### config.mk
export PLATFORM = ihp-sg13g2
export DESIGN_NAME = ijvm_fetch_ctrl
export DESIGN_NICKNAME = d
export VERILOG_FILES = /design/src/rtl/ijvm_fetch_ctrl.sv
export SDC_FILE = /design/constraint.sdc
export NUM_CORES = 1
export LEC_CHECK = 0
export ABC_AREA = 1
export BUFFER_PORTS_ARGS = -buffer_cell sg13g2_buf_4
export CORE_MARGIN = 20
export CORE_UTILIZATION = 35
export CTS_BUF_LIST = sg13g2_buf_4 sg13g2_buf_8
export DETAILED_ROUTE_END_ITERATION = 8
export MAX_ROUTING_LAYER = Metal4
export SYNTH_ARGS = -nofsm -noshare
export SYNTH_HDL_FRONTEND = slang
export SYNTH_SLANG_ARGS = --single-unit
### constraint.sdc
create_clock -name clk -period 1.4 [get_ports clk]
set_input_delay 0.28 -clock clk [delete_from_list [all_inputs] [get_ports clk]]
set_output_delay 0.28 -clock clk [all_outputs]
set_load 0.05 [all_outputs]
### src/rtl/ijvm_fetch_ctrl.sv
// IJVM instruction-fetch sequencer: owns the PC, fetches bytes over a req/ack
// handshake and buffers them in a 2-entry prefetch queue feeding the MBR.
module ijvm_fetch_ctrl #(
  parameter int unsigned WORD_WIDTH = 8,
  parameter int unsigned DATA_WIDTH = 8
) (
  input  logic                  clk,
  input  logic                  rst_n,
  input  logic                  jump_en,
  input  logic [WORD_WIDTH-1:0] jump_addr,
  input  logic                  mbr_pop,
  output logic [DATA_WIDTH-1:0] mbr_out,
  output logic                  mbr_valid,
  output logic [WORD_WIDTH-1:0] pc_out,
  output logic [WORD_WIDTH-1:0] mem_addr,
  output logic                  mem_rd,
  input  logic                  mem_ack,
  input  logic [DATA_WIDTH-1:0] mem_data,
  output logic                  busy
);

  typedef enum logic [1:0] {
    IDLE,
    FETCH,
    DISCARD
  } state_e;

  state_e                state_q;
  logic [WORD_WIDTH-1:0] pc_q;
  logic [WORD_WIDTH-1:0] mem_addr_q;
  logic                  mem_rd_q;
  logic [DATA_WIDTH-1:0] q0_q, q0_d;
  logic [DATA_WIDTH-1:0] q1_q, q1_d;
  logic [1:0]            cnt_q, cnt_d;
  logic                  push;
  logic                  pop;

  // A jump flushes the queue, so neither a returning byte nor a pop counts that cycle.
  assign push = (state_q == FETCH) && mem_ack && !jump_en;
  assign pop  = mbr_pop && (cnt_q != 2'd0) && !jump_en;

  // Pop is applied before push so a simultaneous push lands behind the survivor.
  always_comb begin
    q0_d  = q0_q;
    q1_d  = q1_q;
    cnt_d = cnt_q;
    if (jump_en) begin
      cnt_d = '0;
    end else begin
      if (pop) begin
        q0_d  = q1_q;
        cnt_d = cnt_q - 2'd1;
      end
      if (push) begin
        if (cnt_d == 2'd0) begin
          q0_d = mem_data;
        end else begin
          q1_d = mem_data;
        end
        cnt_d = cnt_d + 2'd1;
      end
    end
  end

  always_ff @(posedge clk) begin
    if (!rst_n) begin
      state_q    <= IDLE;
      pc_q       <= '0;
      mem_addr_q <= '0;
      mem_rd_q   <= 1'b0;
      cnt_q      <= '0;
      q0_q       <= '0;
      q1_q       <= '0;
    end else begin
      cnt_q <= cnt_d;
      q0_q  <= q0_d;
      q1_q  <= q1_d;
      unique case (state_q)
        IDLE: begin
          if (jump_en) begin
            pc_q <= jump_addr;
          end else if (cnt_q < 2'd2) begin
            mem_rd_q   <= 1'b1;
            mem_addr_q <= pc_q;
            state_q    <= FETCH;
          end
        end
        FETCH: begin
          if (jump_en) begin
            pc_q <= jump_addr;
            if (mem_ack) begin
              mem_rd_q <= 1'b0;
              state_q  <= IDLE;
            end else begin
              state_q <= DISCARD;
            end
          end else if (mem_ack) begin
            pc_q     <= pc_q + WORD_WIDTH'(1);
            mem_rd_q <= 1'b0;
            state_q  <= IDLE;
          end
        end
        DISCARD: begin
          if (jump_en) begin
            pc_q <= jump_addr;
          end
          if (mem_ack) begin
            mem_rd_q <= 1'b0;
            state_q  <= IDLE;
          end
        end
        default: begin
          mem_rd_q <= 1'b0;
          state_q  <= IDLE;
        end
      endcase
    end
  end

  assign mbr_valid = (cnt_q != 2'd0);
  assign mbr_out   = (cnt_q != 2'd0) ? q0_q : '0;
  assign pc_out    = pc_q;
  assign mem_addr  = mem_addr_q;
  assign mem_rd    = mem_rd_q;
  assign busy      = (state_q != IDLE);

endmodule

==> results by group <==
Outcome
  • Outcome: finished clean

Clocking
  • Clock Latency Late Sink: 0.23 ns
  • CTS tree: built
  • PostCTS Resize Cnt: 0
  • H-tree depth: 3
  • Max clock buf depth: 2
  • Setup fix buffers added after clock tree synthesis: 0
  • CTS buffer count: 9
  • Hold-fix buffer count after cts: 0
  • CTS Root Cell: buf_4
  • Clk sinks: 37
  • Worst-path clk slew: 0.04 ns

Place
  • IO Port Bufs: 47
  • Post-Place Cell Area: 4610 sq um
  • Detail Placement HPWL: around 6000 um
  • Gp weighted congestion: 0.574
  • Placed cells: 339

Route
  • Final WL: 7200 um
  • Via count: approximately 1800
  • Drt via density: 5.16
  • First-pass DRT Iterations: 4
  • # DRC: 0
  • DR WL/cell: 20.5 um
  • Post-DRT Antenna Nets: 0
  • Iter 0 DRT Violations: 115

Run
  • Max cap viols: 0

Final layout
  • Nets@finish: 371
  • Syn-to-layout area delta: 30.9%
  • Fillers: 631
  • Antenna diode count: 0
  • Finished Layout Cells: between 300 and 400
  • Design Area, Final: 4750 sq um
  • Commonest non-fill, non-tap cell in the layout: buf_4
  • Commonest non-fill, non-tap cells in the layout: 56 x buf_4, 44 x nand2_1, 37 x dfrbpq_1, 37 x tiehi, 35 x inv_1
  • Share of layout cells above drive strength 1: 0.211

Power
  • Clock power frac: 0.206
  • Leak Pwr: 342 nW
  • Sequential cell fraction of total power: 0.651
  • Sw frac: 0.205
  • Peak VDD IR: around 6 mV
  • Net Sw Power: 0.485 mW
  • Logic pwr share: 0.144
  • Int Power: 1.88 mW
  • Power per cell area: 498 nW/um^2

GRT
  • First-pass GRT wire length: 11500 um
  • All-layer global routing usage: 0.0728
  • Gr ovfl total: 0
  • Vias in the first global route: roughly 1900
  • Largest net degree at the start of global routing: 9
  • Initial antenna violation count: 0

STA
  • Final hold violations: 0
  • Max-fanout violation count: 0
  • Max_slew headroom: 0.901
  • Fin. max-slew vios: 0
  • Clk_skew: 0.00571 ns
  • Slew of the pin with the lowest slew margin: between 0.2 and 0.25 ns
  • Max Freq: 803 MHz
  • Final min period: ~1.2 ns
  • Hold slack final: 0.211 ns
  • Fin crit share: 0.890
  • Count of final setup violators: 0
  • Sum Neg Setup Slack: 0 ns
  • RSZ-0062 raised after global routing: false

Hold path
  • Hold Path Stages: 2
  • Hold Crit Class: in -> reg

Synth
  • Synth area leaders: dfrbpq_1 50%, nand2_1 8.8%, a21oi_1 7.5%
  • Syn Inst Count: 248
  • Distinct cell type count after synthesis: 26
  • Share of the synthesized area in the top cell type: 0.499
  • YS warnings: 1
  • FF+latch count, synth: 37
  • Syn Area/Cell: approximately 15 sq um
  • Mapped cell area: roughly 3600 sq um
  • Synth area leader: dfrbpq_1
  • Sequential area share after synthesis: 0.499

Setup path
  • CP delay by family, top: buffers and inverters
  • Critical path depth: 4
  • Crit. End Element: output pin
  • CP max stage cell: dfrbpq_1
  • Critical path class: reg -> out
  • Worst Path Required: 1.12 ns
  • Setup crit start kind: flop
  • Slowest stage delay, CP: 0.25 ns
  • Reg2reg path depth: 8
  • Critical-path cell list: nor2_2 > buf_1 > nor2b_1 > buf_4
  • Critical path arrival: 0.97 ns
  • Buf/Inv on CP: 2
  • Worst-path fanout max: 7

Floorplan
  • Ports: between 40 and 50
  • Core Region: 9950 sq um
  • # Taps: 0
  • Die width: 142 um
  • Initial Utilization: 0.365
  • Num rows: 26
  • Die footprint: 20100 sq um
  • Die H: about 140 um
==> synth_stat cells <==
| library cell | n |
|---|---|
| nor2_2 | 2 |
| buf_2 | 1 |
| a21oi_1 | 30 |
| nand2_2 | 6 |
| a21oi_2 | 3 |
| nor2_1 | 7 |
| buf_4 | 2 |
| nand4_1 | 1 |
| xnor2_1 | 2 |
| inv_4 | 1 |
| tiehi | 1 |
| nand2_1 | 44 |
| and3_1 | 1 |
| buf_1 | 6 |
| nor2b_1 | 9 |
| nor3_1 | 4 |
| inv_2 | 2 |
| nor3_2 | 1 |
| buf_8 | 1 |
| nand2b_1 | 4 |
| dfrbpq_1 | 37 |
| nand3_1 | 13 |
| a221oi_1 | 3 |
| inv_1 | 32 |
| o21ai_1 | 26 |
| nand3b_1 | 9 |
==> kinds of logic after synthesis <==
family                 share of synthesized area
AND/OR/NAND/NOR                            0.243
buffers and inverters                     0.0839
other                                    0.00200
XOR/XNOR                                 0.00799
AO/OA/AOI/OAI                              0.164
flip-flops                                 0.499
==> metal layers <==
| metal | global-route usage | routed length [um] | up-vias |
|---|---|---|---|
| Metal1 | - | - | 1005 |
| Metal2 | 0.141 | 4070 | 781 |
| Metal3 | 0.0763 | 3040 | 26 |
| Metal4 | 0 | 91 | 0 |
| Metal5 | - | 0 | - |
==> state kept, by name, indices dropped and copies added, names as in the netlist <==
| signal | count |
|---|---|
| cnt_q | 2 |
| mem_rd | 1 |
| state_q | 2 |
| pc_out | 8 |
| q0_q | 8 |
| q1_q | 8 |
| mem_addr | 8 |
==> stage by stage <==
step           power, mW  setup slack, ns   util
2_1_floorplan       1.76            0.129      -
3_3_place_gp        1.89            0.191  0.463
3_5_place_dp        1.90            0.161  0.463
4_1_cts             2.39            0.146  0.478
5_1_grt             2.46           0.0371  0.478
6_report            2.37            0.155  0.478
==> worst paths after layout <==
path                            startpoint          to  slack (ns)
worst min-delay path               jump_en    cnt_q[1]        0.21
worst max register to register    cnt_q[1]     q0_q[5]        0.23
worst min register to register     q1_q[7]     q1_q[7]        0.29
worst max-delay path              cnt_q[1]  mbr_out[7]        0.15
==> area by class of cell <==
type / instances / area, sq um / area share
Inverter: 35 / 200 / 0.0420
Tie cell: 37 / 269 / 0.0565
Clock inverter: 3 / 16.3 / 0.00344
Timing Repair Buffer: 65 / 818 / 0.172
Clock buffer: 9 / 131 / 0.0275
Multi-Input combinational cell: 165 / 1510 / 0.317
Sequential cell: 37 / 1810 / 0.381
==> power by group through the flow <==
stage	Clock (mW)	Combinational, mW	Sequential, mW
after floorplan	0	0.138	1.62
after global placement	0	0.340	1.55
after detailed placement	0	0.342	1.56
after CTS	0.504	0.343	1.54
after global routing	0.545	0.370	1.54
final	0.486	0.340	1.54
Power figures use the tool's default switching activity.
